## config.mk

```make
export PLATFORM = asap7
export DESIGN_NAME = id_decode_branch
export DESIGN_NICKNAME = d
export VERILOG_FILES = /design/src/rtl/id_decode_branch_pkg.sv /design/src/rtl/id_decode_branch_add32.sv /design/src/rtl/id_decode_branch.sv
export SDC_FILE = /design/constraint.sdc
export NUM_CORES = 1
export LEC_CHECK = 0
export BUFFER_PORTS_ARGS = -buffer_cell BUFx2_ASAP7_75t_R
export CAP_MARGIN = 10
export CORE_ASPECT_RATIO = 1.25
export CORE_MARGIN = 1.5
export CORE_UTILIZATION = 25
export CORNER = TC
export DETAILED_ROUTE_END_ITERATION = 12
export GPL_ROUTABILITY_DRIVEN = 1
export PLACE_DENSITY = 0.54
export SYNTH_ARGS = -nofsm -noshare
export SYNTH_HDL_FRONTEND = slang
export SYNTH_SLANG_ARGS = --single-unit
```

## constraint.sdc

```tcl
# times in ps, capacitances in fF
create_clock -name CLK -period 735 [get_ports CLK]
set_input_delay 73.5 -clock CLK [delete_from_list [all_inputs] [get_ports CLK]]
set_output_delay 73.5 -clock CLK [all_outputs]
set_load 1 [all_outputs]
```

## src/rtl/id_decode_branch_pkg.sv

```systemverilog
`default_nettype none
// ============================================================================
// Module  : id_decode_branch_pkg
// Purpose : Shared opcode/funct codes and control-field encodings for the
//           ID-stage decoder and branch resolver.
// Ports   : none (package)
// Revision: 1.0 - initial release
// ============================================================================
package id_decode_branch_pkg;

    // Primary opcodes (Instruction[31:26])
    localparam logic [5:0] OP_RTYPE = 6'b000000;
    localparam logic [5:0] OP_J     = 6'b000010;
    localparam logic [5:0] OP_JAL   = 6'b000011;
    localparam logic [5:0] OP_BEQ   = 6'b000100;
    localparam logic [5:0] OP_BNE   = 6'b000101;
    localparam logic [5:0] OP_ADDI  = 6'b001000;
    localparam logic [5:0] OP_SLTI  = 6'b001010;
    localparam logic [5:0] OP_ANDI  = 6'b001100;
    localparam logic [5:0] OP_ORI   = 6'b001101;
    localparam logic [5:0] OP_LUI   = 6'b001111;
    localparam logic [5:0] OP_LW    = 6'b100011;
    localparam logic [5:0] OP_SW    = 6'b101011;

    // R-type function codes (Instruction[5:0])
    localparam logic [5:0] FN_JR    = 6'b001000;
    localparam logic [5:0] FN_MFHI  = 6'b010000;
    localparam logic [5:0] FN_MFLO  = 6'b010010;
    localparam logic [5:0] FN_MULT  = 6'b011000;
    localparam logic [5:0] FN_DIV   = 6'b011010;

    // Destination register select
    localparam logic [1:0] REGDST_RT  = 2'b00;
    localparam logic [1:0] REGDST_RD  = 2'b01;
    localparam logic [1:0] REGDST_R31 = 2'b10;

    // Jump kind
    localparam logic [1:0] JUMP_NONE = 2'b00;
    localparam logic [1:0] JUMP_IMM  = 2'b01;
    localparam logic [1:0] JUMP_REG  = 2'b10;

    // Write-back source
    localparam logic [1:0] MEMTOREG_ALU = 2'b00;
    localparam logic [1:0] MEMTOREG_MEM = 2'b01;
    localparam logic [1:0] MEMTOREG_PC4 = 2'b10;

    // ALU operation
    localparam logic [2:0] ALUOP_ADD   = 3'b000;
    localparam logic [2:0] ALUOP_MEM   = 3'b001;
    localparam logic [2:0] ALUOP_BR    = 3'b001;
    localparam logic [2:0] ALUOP_RTYPE = 3'b010;
    localparam logic [2:0] ALUOP_AND   = 3'b011;
    localparam logic [2:0] ALUOP_OR    = 3'b100;
    localparam logic [2:0] ALUOP_SLT   = 3'b101;
    localparam logic [2:0] ALUOP_LUI   = 3'b110;

    // HI/LO unit control
    localparam logic [1:0] HILO_NONE  = 2'b00;
    localparam logic [1:0] HILO_WRITE = 2'b01;
    localparam logic [1:0] HILO_MFHI  = 2'b10;
    localparam logic [1:0] HILO_MFLO  = 2'b11;

endpackage : id_decode_branch_pkg
`default_nettype wire

```

## src/rtl/id_decode_branch_add32.sv

```systemverilog
`default_nettype none
// ============================================================================
// Module  : add32
// Purpose : 32-bit adder, result truncated to 32 bits (wraps modulo 2^32).
// Ports   : a_i, b_i - operands; sum_o - a_i + b_i
// Revision: 1.0 - initial release
// ============================================================================
module add32 (
    input  logic [31:0] a_i,
    input  logic [31:0] b_i,
    output logic [31:0] sum_o
);

    assign sum_o = a_i + b_i;

endmodule : add32
`default_nettype wire

```

## src/rtl/id_decode_branch.sv

```systemverilog
`default_nettype none
// ============================================================================
// Module  : id_decode_branch
// Purpose : ID-stage control decoder with branch resolution and branch/jump
//           target generation. Control is purely combinational; a one-bit
//           reset flag forces all control outputs to zero while set.
// Ports   : CLK, RESET          - clock, synchronous active-high reset
//           Instruction, PC_4   - ID instruction and its PC+4
//           RS_Data, RT_Data    - forwarded operands for branch compare
//           RegDst, Jump, WB, MEM, EX, Branch - control outputs
//           BTB_Addr, Jump_Addr - branch and jump targets (always driven)
// Revision: 1.0 - initial release
// ============================================================================
module id_decode_branch
    import id_decode_branch_pkg::*;
(
    input  logic        CLK,
    input  logic        RESET,
    input  logic [31:0] Instruction,
    input  logic [31:0] PC_4,
    input  logic [31:0] RS_Data,
    input  logic [31:0] RT_Data,
    output logic [1:0]  RegDst,
    output logic [1:0]  Jump,
    output logic [2:0]  WB,
    output logic [1:0]  MEM,
    output logic [5:0]  EX,
    output logic        Branch,
    output logic [31:0] BTB_Addr,
    output logic [31:0] Jump_Addr
);

    logic        rst_flag_q;
    logic        rst_flag_d;

    logic [5:0]  opcode;
    logic [5:0]  funct;
    logic [31:0] br_offset;
    logic        operands_equal;

    logic [1:0]  regdst_d;
    logic [1:0]  jump_d;
    logic [1:0]  memtoreg_d;
    logic        regwrite_d;
    logic        memread_d;
    logic        memwrite_d;
    logic [2:0]  aluop_d;
    logic        alusrc_d;
    logic [1:0]  hilo_d;
    logic        branch_d;

    assign opcode = Instruction[31:26];
    assign funct  = Instruction[5:0];

    // Reset flag simply tracks RESET at each rising edge.
    assign rst_flag_d = RESET;

    always_ff @(posedge CLK) begin
        rst_flag_q <= rst_flag_d;
    end

    // Targets -------------------------------------------------------------
    assign br_offset = {{14{Instruction[15]}}, Instruction[15:0], 2'b00};

    add32 u_add_btb (
        .a_i   (PC_4),
        .b_i   (br_offset),
        .sum_o (BTB_Addr)
    );

    // The two operands occupy disjoint bit ranges, so the sum is the
    // region-preserving concatenation of PC_4[31:28] and the target field.
    add32 u_add_jmp (
        .a_i   ({PC_4[31:28], 28'd0}),
        .b_i   ({4'd0, Instruction[25:0], 2'b00}),
        .sum_o (Jump_Addr)
    );

    // Branch compare: equality as the AND-reduction of the bitwise XNOR.
    assign operands_equal = &(RS_Data ~^ RT_Data);

    // Decode --------------------------------------------------------------
    always_comb begin
        regdst_d   = REGDST_RT;
        jump_d     = JUMP_NONE;
        memtoreg_d = MEMTOREG_ALU;
        regwrite_d = 1'b0;
        memread_d  = 1'b0;
        memwrite_d = 1'b0;
        aluop_d    = ALUOP_ADD;
        alusrc_d   = 1'b0;
        hilo_d     = HILO_NONE;
        branch_d   = 1'b0;

        case (opcode)
            OP_RTYPE: begin
                regdst_d   = REGDST_RD;
                regwrite_d = 1'b1;
                aluop_d    = ALUOP_RTYPE;
                case (funct)
                    FN_JR: begin
                        jump_d     = JUMP_REG;
                        regwrite_d = 1'b0;
                    end
                    FN_MULT, FN_DIV: begin
                        hilo_d     = HILO_WRITE;
                        regwrite_d = 1'b0;
                    end
                    FN_MFHI: hilo_d = HILO_MFHI;
                    FN_MFLO: hilo_d = HILO_MFLO;
                    default: ;
                endcase
            end
            OP_LW: begin
                memtoreg_d = MEMTOREG_MEM;
                regwrite_d = 1'b1;
                memread_d  = 1'b1;
                aluop_d    = ALUOP_MEM;
            end
            OP_SW: begin
                memwrite_d = 1'b1;
                aluop_d    = ALUOP_MEM;
            end
            OP_BEQ: begin
                aluop_d  = ALUOP_BR;
                branch_d = operands_equal;
            end
            OP_BNE: begin
                aluop_d  = ALUOP_BR;
                branch_d = ~operands_equal;
            end
            OP_ADDI, OP_ANDI, OP_ORI, OP_SLTI, OP_LUI: begin
                regwrite_d = 1'b1;
                alusrc_d   = 1'b1;
                case (opcode)
                    OP_ANDI: aluop_d = ALUOP_AND;
                    OP_ORI:  aluop_d = ALUOP_OR;
                    OP_SLTI: aluop_d = ALUOP_SLT;
                    OP_LUI:  aluop_d = ALUOP_LUI;
                    default: aluop_d = ALUOP_ADD;
                endcase
            end
            OP_J: begin
                jump_d = JUMP_IMM;
            end
            OP_JAL: begin
                jump_d     = JUMP_IMM;
                regdst_d   = REGDST_R31;
                memtoreg_d = MEMTOREG_PC4;
                regwrite_d = 1'b1;
            end
            default: ;
        endcase
    end

    // Output gating while the reset flag is set.
    always_comb begin
        if (rst_flag_q) begin
            RegDst = 2'b00;
            Jump   = 2'b00;
            WB     = 3'b000;
            MEM    = 2'b00;
            EX     = 6'b000000;
            Branch = 1'b0;
        end else begin
            RegDst = regdst_d;
            Jump   = jump_d;
            WB     = {memtoreg_d, regwrite_d};
            MEM    = {memread_d, memwrite_d};
            EX     = {aluop_d, alusrc_d, hilo_d};
            Branch = branch_d;
        end
    end

endmodule : id_decode_branch
`default_nettype wire

```

==> insert_results.sql, run 1 <==
INSERT INTO impl_metrics (metric_group, metric, value, unit) VALUES
('pwr', 'netSwitchingFraction', '40.7', '%'),
('status', 'outcome', 'finished, final reports clean', ''),
('setup_path', 'timing.critical_path.required', '662', 'ps'),
('setup_path', 'timing.critical_path.from_type', 'primary input', ''),
('timing', 'finalWorstPathRequiredPeriod', '481', 'ps'),
('route', 'route.antenna.remaining_nets', '0', ''),
('route', 'vias', '3897', ''),
('logic_synthesis', 'netlist-cell-type-count', '44', ''),
('worst_hold_path', 'class_of_the_tightest_hold_or_removal_check', 'primary input to flop', ''),
('logic_synthesis', 'synth_top_area_cell', 'XOR2x2', ''),
('clock_tree', 'cts-resized-gates', '0', ''),
('timing', 'timing.final.hold_violations', '0', ''),
('pwr', 'leakage', '0.0439', 'uW'),
('route', 'number_of_drc_violations_after_detailed_routing_iteration_0', '39', ''),
('setup_path', 'critical_path_peak_fanout', '35', ''),
('clock_tree', 'holdBufCountCts', '0', ''),
('floorplan', 'ioPinCount', '210', ''),
('grt', 'gr-total-overflow', '0', ''),
('pwr', 'seqPwrFrac', '1.9', '%'),
('logic_synthesis', 'synthesized_cell_area', '43.2', 'um^2'),
('pwr', 'internal_power', '58.1', 'uW'),
('final_layout', 'nets', '649', ''),
('pwr', 'max_ir_drop_vdd', '0.220', 'mV'),
('final_layout', 'final-instance-count-excl-fill', '624', ''),
('timing', 'setup_repair_after_global_routing_missed_its_margin', 'no', ''),
('final_layout', 'share_of_final_layout_standard_cells_stronger_than_drive_strength_1', '70.9', '%'),
('logic_synthesis', 'yosysWarningCount', '1', ''),
('setup_path', 'max_stage_delay', '64', 'ps'),
('logic_synthesis', 'ys_seq_area_share', '0.675', '%'),
('placed_design', 'hpwl', '1200', 'um'),
('timing', 'final-max-slew-violation-count', '0', ''),
('setup_path', 'critPathArrivalTime', '408', 'ps'),
('timing', 'timing.slew.headroom', '53.8', '%'),
('final_layout', 'max_flop_register', 'rst_flag_q', ''),
('route', 'routed_via_density', '6.25', ''),
('setup_path', 'crit_path_start', 'Instruction[15]', ''),
('final_layout', 'insertedDiodeCount', '0', ''),
('floorplan', 'fp.coreArea', '171', 'um^2'),
('logic_synthesis', 'synth_cells', '384', ''),
('placed_design', 'place.detailed.instances', '624', ''),
('job', 'max_cap_viol_count', '0', ''),
('timing', 'final-setup-viol-count', '0', ''),
('final_layout', 'mostFrequentLayoutCells', 'BUFx2 (183), XOR2x2 (63), AND2x2 (35), AO21x1 (23), XNOR2x2 (21)', ''),
('placed_design', 'port_buffers', '183', ''),
('grt', 'grt_pass1_wl', '2000', 'um'),
('setup_path', 'critical-path-slowest-cell', 'BUFx2', ''),
('pwr', 'combinationalPowerShare', '98.1', '%'),
('setup_path', 'worstPathCellList', 'BUFx2 > INVx2 > AND3x1 > AO32x1 > AO22x1 > AO21x1 > AO21x1 > XOR2x2 > BUFx2', ''),
('timing', 'fmax', '2.08', 'GHz'),
('grt', 'first_global_vias', '4039', ''),
('pwr', 'report.power.total', '98.1', 'uW'),
('setup_path', 'crit_cells', '9', ''),
('final_layout', 'most_common_cell_after_layout_fill_and_taps_aside', 'BUFx2', ''),
('grt', 'grt_start_max_net_pins', '36', ''),
('route', 'drc', '0', ''),
('setup_path', 'worst_path_dominant_cell_family', 'buffers and inverters', ''),
('setup_path', 'worstSetupPathType', 'primary input to primary output', ''),
('final_layout', 'largest_register_ff_count', '1', ''),
('logic_synthesis', 'synth_async_sr_flop_share', '0', '%'),
('logic_synthesis', 'netlist.area_leader.share', '23.4', '%'),
('floorplan', 'floorplan.initialDensity', '25.3', '%'),
('setup_path', 'worst_setup_ep', 'BTB_Addr[25]', ''),
('placed_design', 'finalWeightedCongestion', '0.555', ''),
('timing', 'timing.setup.tns', '0', 'ps'),
('route', 'drtPass1Iterations', '4', ''),
('floorplan', 'count_of_standard_cell_rows', '54', ''),
('setup_path', 'worstPathBufferInverterCount', '3', ''),
('route', 'detail_route.wl_per_cell', '2.08', 'um'),
('floorplan', 'fp.dieW', '14.8', 'um'),
('pwr', 'power_switching', '40.0', 'uW'),
('final_layout', 'area_growth', '29.0', '%');
worst min path at each step:
stage / cells after the start / end / from / slack (ps)
floorplan: 0 / rst_flag_q / RESET / 63
global placement: 1 / rst_flag_q / RESET / 79
detailed placement: 1 / rst_flag_q / RESET / 80
CTS: 1 / rst_flag_q / RESET / 80
global route: 1 / rst_flag_q / RESET / 80
finish: 1 / rst_flag_q / RESET / 80
power groups by stage:
stage               Sequential (uW)  Combinational [uW]  Clock [uW]
finish                         1.89                96.2           0
global route                   1.91                 101           0
CTS                            1.89                97.5           0
detailed placement             1.89                97.3           0
global placement               1.89                96.9           0
floorplan                      1.69                67.1           0
logic make-up after synthesis:
group	count (synthesis)	share of synthesized area, %
buffers and inverters	69	11.0
DFF	1	0.675
xor gates and xnor gates	88	32.8
and+or+nand+nor	128	28.1
AOI/OAI and AO/OA	82	22.7
adders and majority gates	15	4.72
other	1	0.101
synth_stat cells, types with 2 or more instances:
cell	instances
AND2x2	35
AND3x1	18
AND4x1	13
AND5x1	5
AO211x2	3
AO21x1	23
AO221x1	4
AO32x1	6
AOI21x1	4
BUFx2	47
BUFx3	3
BUFx6f	2
INVx1	16
MAJx2	14
NAND2x1	5
NAND3x1	2
NOR2x1	18
OA211x2	10
OA21x2	18
OA31x2	2
OAI21x1	3
OR2x2	10
OR3x1	6
OR4x1	8
OR5x1	6
XNOR2x1	3
XNOR2x2	21
XOR2x2	63
metrics by stage:
step,hold WS (ps),util [%],setup WS [ps],cell area (um^2)
2_1_floorplan,62.9,-,343,43.3
3_3_place_gp,79.3,32.7,259,55.8
3_5_place_dp,79.6,32.7,256,55.8
4_1_cts,79.6,32.7,256,55.8
5_1_grt,79.7,32.7,242,55.8
6_report,79.6,32.7,254,55.8
routing by layer:
layer	GRT usage [%]	vias to the layer above	wire length, um
M7	0	-	0
M6	0.146	0	2
M5	1.04	10	46
M4	4.60	71	222
M3	11.6	269	588
M2	10.6	1963	435
M1	-	1584	-
final cells by class:
cell class | instances | area, um^2
multi-input combinational | 313 | 38.2
sequential | 1 | 0.292
fill | 877 | 115
tie | 2 | 0.0875
inverter | 17 | 0.758
tap | 108 | 3.15
timing repair buffer | 183 | 13.3
Note: power is estimated with default switching activity, not from simulation.
==> run 2: changes to the inputs <==
PLACE_DENSITY = 0.56   (was 0.54)
clock period = 400 ps   (was 735 ps; I/O delays follow)
==> run 2 against run 1 <==
Combinational power is 85% higher. Worst setup slack worse by 230 ps. Final cell count is 0.48% higher. Design area is 0.57% higher. Hold slack worse by 34 ps. Utilization is 0.19 points higher. Sequential share of layout area hardly changed. Global-route usage is 0.092 points higher. Die area stayed put. Sequential cell count stayed put. Largest cell class unchanged. Largest power group unchanged.
==> insert_results.sql, run 2 (synthesized netlist as in run 1, its figures left out) <==
INSERT INTO impl_metrics (metric_group, metric, value, unit) VALUES
('job', 'max_cap_viol_count', '0', ''),
('timing', 'finalWorstPathRequiredPeriod', '380', 'ps'),
('route', 'drtPass1Iterations', '3', ''),
('pwr', 'combinationalPowerShare', '98.1', '%'),
('grt', 'gr-total-overflow', '0', ''),
('floorplan', 'die-area', '261', 'um^2'),
('route', 'routed_via_density', '6.25', ''),
('pwr', 'netSwitchingFraction', '40.7', '%'),
('pwr', 'power_switching', '73.7', 'uW'),
('final_layout', 'most_common_cell_after_layout_fill_and_taps_aside', 'BUFx2', ''),
('setup_path', 'timing.critical_path.required', '360', 'ps'),
('route', 'detail_route.wl_per_cell', '2.09', 'um'),
('route', 'drc', '0', ''),
('placed_design', 'finalWeightedCongestion', '0.567', ''),
('grt', 'grt_start_max_net_pins', '19', ''),
('clock_tree', 'postCtsSetupBuffers', '0', ''),
('pwr', 'seqPwrFrac', '1.9', '%'),
('timing', 'transition_time_at_the_pin_with_the_least_slew_margin', '75.6', 'ps'),
('final_layout', 'max_flop_register', 'rst_flag_q', ''),
('setup_path', 'critPathArrivalTime', '340', 'ps'),
('pwr', 'power_frac_clock', '0', '%'),
('floorplan', 'floorplan.initialDensity', '25.3', '%'),
('timing', 'setup_slack', '19.9', 'ps'),
('setup_path', 'critical_path_peak_fanout', '4', ''),
('clock_tree', 'clkTransAtPathRegs', '0.2', 'ps'),
('setup_path', 'worstSetupPathType', 'primary input to primary output', ''),
('pwr', 'leakage', '0.0443', 'uW'),
('floorplan', 'fp.dieW', '14.8', 'um'),
('final_layout', 'final_util', '32.8', '%'),
('final_layout', 'area_growth', '29.8', '%'),
('floorplan', 'ioPinCount', '210', ''),
('floorplan', 'count_of_standard_cell_rows', '54', ''),
('route', 'routed-wl-m3', '608', 'um'),
('grt', 'grt_pass1_wl', '2010', 'um'),
('final_layout', 'mostFrequentLayoutCells', 'BUFx2 (183), XOR2x2 (63), AND2x2 (35), AO21x1 (23), XNOR2x2 (21)', ''),
('setup_path', 'timing.critical_path.from_type', 'primary input', ''),
('timing', 'fmax', '2.63', 'GHz'),
('placed_design', 'port_buffers', '183', ''),
('timing', 'timing.slew.headroom', '76.4', '%'),
('placed_design', 'placement.setup.worst_slack', '19.2', 'ps'),
('worst_hold_path', 'class_of_the_tightest_hold_or_removal_check', 'primary input to flop', ''),
('pwr', 'report.power.total', '181', 'uW'),
('grt', 'first_global_vias', '4011', ''),
('final_layout', 'share_of_final_layout_standard_cells_stronger_than_drive_strength_1', '71.1', '%'),
('route', 'routed-wl-m4', '228', 'um'),
('route', 'route.antenna.remaining_nets', '0', ''),
('final_layout', 'largest_registers', 'rst_flag_q (1)', ''),
('timing', 'setup_repair_after_global_routing_missed_its_margin', 'no', ''),
('final_layout', 'largest_register_ff_count', '1', ''),
('route', 'totalWireLength', '1310', 'um'),
('clock_tree', 'holdBufCountCts', '0', ''),
('route', 'vias', '3919', ''),
('floorplan', 'fp.coreArea', '171', 'um^2'),
('timing', 'timing.final.hold_violations', '0', ''),
('timing', 'final-max-slew-violation-count', '0', ''),
('clock_tree', 'cts-resized-gates', '0', ''),
('final_layout', 'insertedDiodeCount', '0', ''),
('status', 'outcome', 'finished, final reports clean', ''),
('pwr', 'internal_power', '107', 'uW'),
('route', 'number_of_drc_violations_after_detailed_routing_iteration_0', '69', ''),
('final_layout', 'nets', '652', ''),
('pwr', 'max_ir_drop_vdd', '0.393', 'mV'),
('grt', 'grtUsageTotal', '5.80', '%'),
('pwr', 'power.density', '3230', 'mW/mm^2'),
('setup_path', 'crit_path_end_kind', 'primary output', ''),
('timing', 'final-setup-viol-count', '0', ''),
('route', 'drt-m2-wl', '418', 'um'),
('placed_design', 'hpwl', '1210', 'um'),
('timing', 'finalCritPeriodShare', '95.0', '%'),
('timing', 'timing.setup.tns', '0', 'ps'),
('floorplan', 'fp.dieH', '17.7', 'um');
run 2: changes by cell type in the layout (fill, tap and decap cells not counted), sizes merged:
cell / change
BUF: +3
run 2: routing by layer:
layer / vias to the layer above / part of all wire, % / global-route usage, %
M1: 1591 / - / -
M2: 1967 / 32 / 10.7
M3: 280 / 46 / 11.9
M4: 73 / 17 / 4.51
M5: 8 / 4.0 / 1.19
M6: 0 / 0 / 0.122
M7: - / 0 / 0
run 2: final timing paths:
kind,slack (ps),start,endpoint,cells past startpoint
min,46,RESET,rst_flag_q,1
max,20,PC_4[2],BTB_Addr[26],11
run 2: power by group through the flow:
stage	registers, uW	clock network [uW]	logic, uW
after floorplan	3.10	0	123
after global placement	3.48	0	179
after detailed placement	3.47	0	180
after CTS	3.47	0	180
after global routing	3.51	0	187
final	3.48	0	178
run 2: final cells by class:
type,instances,area [um^2]
Fill cell,846,115
Inverter,17,0.758
Multi-Input combinational cell,313,38.2
Sequential cell,1,0.292
Tap cell,108,3.15
Tie cell,2,0.0875
Timing Repair Buffer,186,13.7
run 2: worst max-delay path, cell delays in order:
cell and delay, ps:
BUFx2 20, AND2x2 23, FAx1 29, INVx1 16, MAJx2 32, OA211x2 34
OR3x1 34, AND2x2 25, OA221x2 32, XOR2x2 33, BUFx2 18
run 2: per-stage QoR:
step,hold slack [ps],instances,area [um^2]
6_report,45.7,627,56.1
5_1_grt,45.7,627,56.1
4_1_cts,45.8,627,56.1
3_5_place_dp,45.8,627,56.1
3_3_place_gp,45.7,627,56.1
2_1_floorplan,29.4,385,43.3
==> run 3: changes to the inputs <==
PLACE_DENSITY = unset   (was 0.56)
==> run 3 against run 2 <==
Maximum frequency increased by 0.35%. Utilization decreased by 0.051 points. Sequential power about the same. Die area unchanged. Sequential cell count unchanged. Total power about the same. Critical path type unchanged. Largest cell class unchanged.
==> insert_results.sql, run 3 (synthesized netlist as in run 1, its figures left out) <==
INSERT INTO impl_metrics (metric_group, metric, value, unit) VALUES
('status', 'outcome', 'finished, final reports clean', ''),
('clock_tree', 'postCtsSetupBuffers', '0', ''),
('setup_path', 'worstPathCellList', 'BUFx2 > AND2x2 > FAx1 > INVx1 > MAJx2 > OA211x2 > OR3x1 > AND2x2 > OA221x2 > XOR2x2 > BUFx2', ''),
('final_layout', 'largest_registers', 'rst_flag_q (1)', ''),
('placed_design', 'hpwl', '1200', 'um'),
('final_layout', 'max_flop_register', 'rst_flag_q', ''),
('setup_path', 'worst_path_dominant_cell_family', 'simple AND/OR/NAND/NOR gates', ''),
('setup_path', 'critPathArrivalTime', '339', 'ps'),
('timing', 'final-max-slew-violation-count', '0', ''),
('timing', 'timing.final.hold_violations', '0', ''),
('final_layout', 'nets', '651', ''),
('setup_path', 'timing.critical_path.required', '360', 'ps'),
('grt', 'first_global_vias', '4028', ''),
('route', 'drt-m2-wl', '414', 'um'),
('final_layout', 'area_growth', '29.6', '%'),
('timing', 'fmax', '2.64', 'GHz'),
('floorplan', 'fp.dieW', '14.8', 'um'),
('final_layout', 'share_of_final_layout_standard_cells_stronger_than_drive_strength_1', '71.0', '%'),
('route', 'drtPass1Iterations', '2', ''),
('job', 'max_cap_viol_count', '0', ''),
('floorplan', 'fp.coreArea', '171', 'um^2'),
('worst_hold_path', 'hold_start', 'RESET', ''),
('floorplan', 'count_of_standard_cell_rows', '54', ''),
('pwr', 'leakage', '0.0442', 'uW'),
('clock_tree', 'holdBufCountCts', '0', ''),
('route', 'routed-wl-m3', '619', 'um'),
('placed_design', 'port_buffers', '183', ''),
('worst_hold_path', 'hold-path-endpoint', 'rst_flag_q', ''),
('final_layout', 'final_area', '56.0', 'um^2'),
('setup_path', 'worstPathBufferInverterCount', '3', ''),
('setup_path', 'worstSetupPathType', 'primary input to primary output', ''),
('setup_path', 'crit_cells', '11', ''),
('grt', 'grt_start_max_net_pins', '35', ''),
('placed_design', 'finalWeightedCongestion', '0.598', ''),
('final_layout', 'most_common_cell_after_layout_fill_and_taps_aside', 'BUFx2', ''),
('placed_design', 'area_after_dpl', '56.0', 'um^2'),
('timing', 'setup_repair_after_global_routing_missed_its_margin', 'no', ''),
('timing', 'setup_slack', '21.2', 'ps'),
('grt', 'gr-total-overflow', '0', ''),
('route', 'routed_via_density', '6.44', ''),
('route', 'totalWireLength', '1310', 'um'),
('route', 'route.antenna.remaining_nets', '0', ''),
('placed_design', 'placement.setup.worst_slack', '21.1', 'ps'),
('route', 'vias', '4031', ''),
('floorplan', 'floorplan.initialDensity', '25.3', '%'),
('setup_path', 'timing.critical_path.from_type', 'primary input', ''),
('setup_path', 'crit_path_end_kind', 'primary output', ''),
('setup_path', 'max_stage_delay', '34', 'ps'),
('timing', 'finalWorstPathRequiredPeriod', '379', 'ps'),
('setup_path', 'critical-path-slowest-cell', 'OR3x1', ''),
('route', 'routed-wl-m4', '223', 'um'),
('pwr', 'power.density', '3230', 'mW/mm^2'),
('floorplan', 'fp.dieH', '17.7', 'um'),
('grt', 'grtUsageTotal', '5.75', '%'),
('route', 'detail_route.wl_per_cell', '2.09', 'um'),
('final_layout', 'mostFrequentLayoutCells', 'BUFx2 (183), XOR2x2 (63), AND2x2 (35), AO21x1 (23), XNOR2x2 (21)', ''),
('clock_tree', 'clkTransAtPathRegs', '0.2', 'ps'),
('timing', 'timing.slew.headroom', '78.1', '%'),
('setup_path', 'critical_path_peak_fanout', '4', ''),
('worst_hold_path', 'class_of_the_tightest_hold_or_removal_check', 'primary input to flop', ''),
('timing', 'finalCritPeriodShare', '94.7', '%'),
('route', 'number_of_drc_violations_after_detailed_routing_iteration_0', '65', ''),
('timing', 'final-setup-viol-count', '0', ''),
('timing', 'timing.setup.tns', '0', 'ps'),
('final_layout', 'insertedDiodeCount', '0', ''),
('worst_hold_path', 'hold_path_depth', '1', ''),
('floorplan', 'die-area', '261', 'um^2'),
('clock_tree', 'cts-resized-gates', '0', ''),
('pwr', 'report.power.total', '181', 'uW'),
('pwr', 'max_ir_drop_vdd', '0.392', 'mV'),
('route', 'drc', '0', ''),
('final_layout', 'largest_register_ff_count', '1', ''),
('grt', 'grt_pass1_wl', '2010', 'um'),
('timing', 'transition_time_at_the_pin_with_the_least_slew_margin', '69.9', 'ps'),
('floorplan', 'ioPinCount', '210', '');
==> run 3: cell types whose count changed in the layout (fill, tap and decap cells not counted), sizes merged <==
cell	before	now
BUF	186	185
==> run 3: through the flow <==
| stage | hold WS (ps) | utilization (%) | cells |
|---|---|---|---|
| detailed placement | 45.7 | 32.8 | 626 |
| floorplan | 29.4 | - | 385 |
| CTS | 45.7 | 32.8 | 626 |
| finish | 45.6 | 32.8 | 626 |
| global route | 46.0 | 32.8 | 626 |
| global placement | 45.8 | 32.8 | 626 |
==> run 3: worst max path at each step <==
| stage | slack [ps] | endpoint | startpoint |
|---|---|---|---|
| after floorplan | 75 | BTB_Addr[26] | Instruction[0] |
| after global placement | 22 | BTB_Addr[26] | PC_4[2] |
| after detailed placement | 21 | BTB_Addr[26] | PC_4[2] |
| after CTS | 21 | BTB_Addr[26] | PC_4[2] |
| after global routing | 10 | BTB_Addr[26] | PC_4[2] |
| final | 21 | BTB_Addr[26] | PC_4[2] |
==> run 3: cell type report <==
class | count | area (um^2)
Tap cell | 108 | 3.15
Tie cell | 2 | 0.0875
Fill cell | 801 | 115
Multi-Input combinational cell | 313 | 38.2
Inverter | 17 | 0.758
Timing Repair Buffer | 185 | 13.6
Sequential cell | 1 | 0.292
==> run 3: where the power goes <==
group          internal, uW  switching, uW  total (uW)
clock network             0              0           0
registers              3.07          0.403        3.47
logic                   104           73.6         178
==> run 3: metal layers <==
layer,vias up,share of wire [%],track usage (%)
M5,8,3.8,1.11
M4,79,17,4.43
M2,2059,32,10.4
M7,-,0,0
M1,1590,-,-
M6,0,0,0.122
M3,295,47,12.0
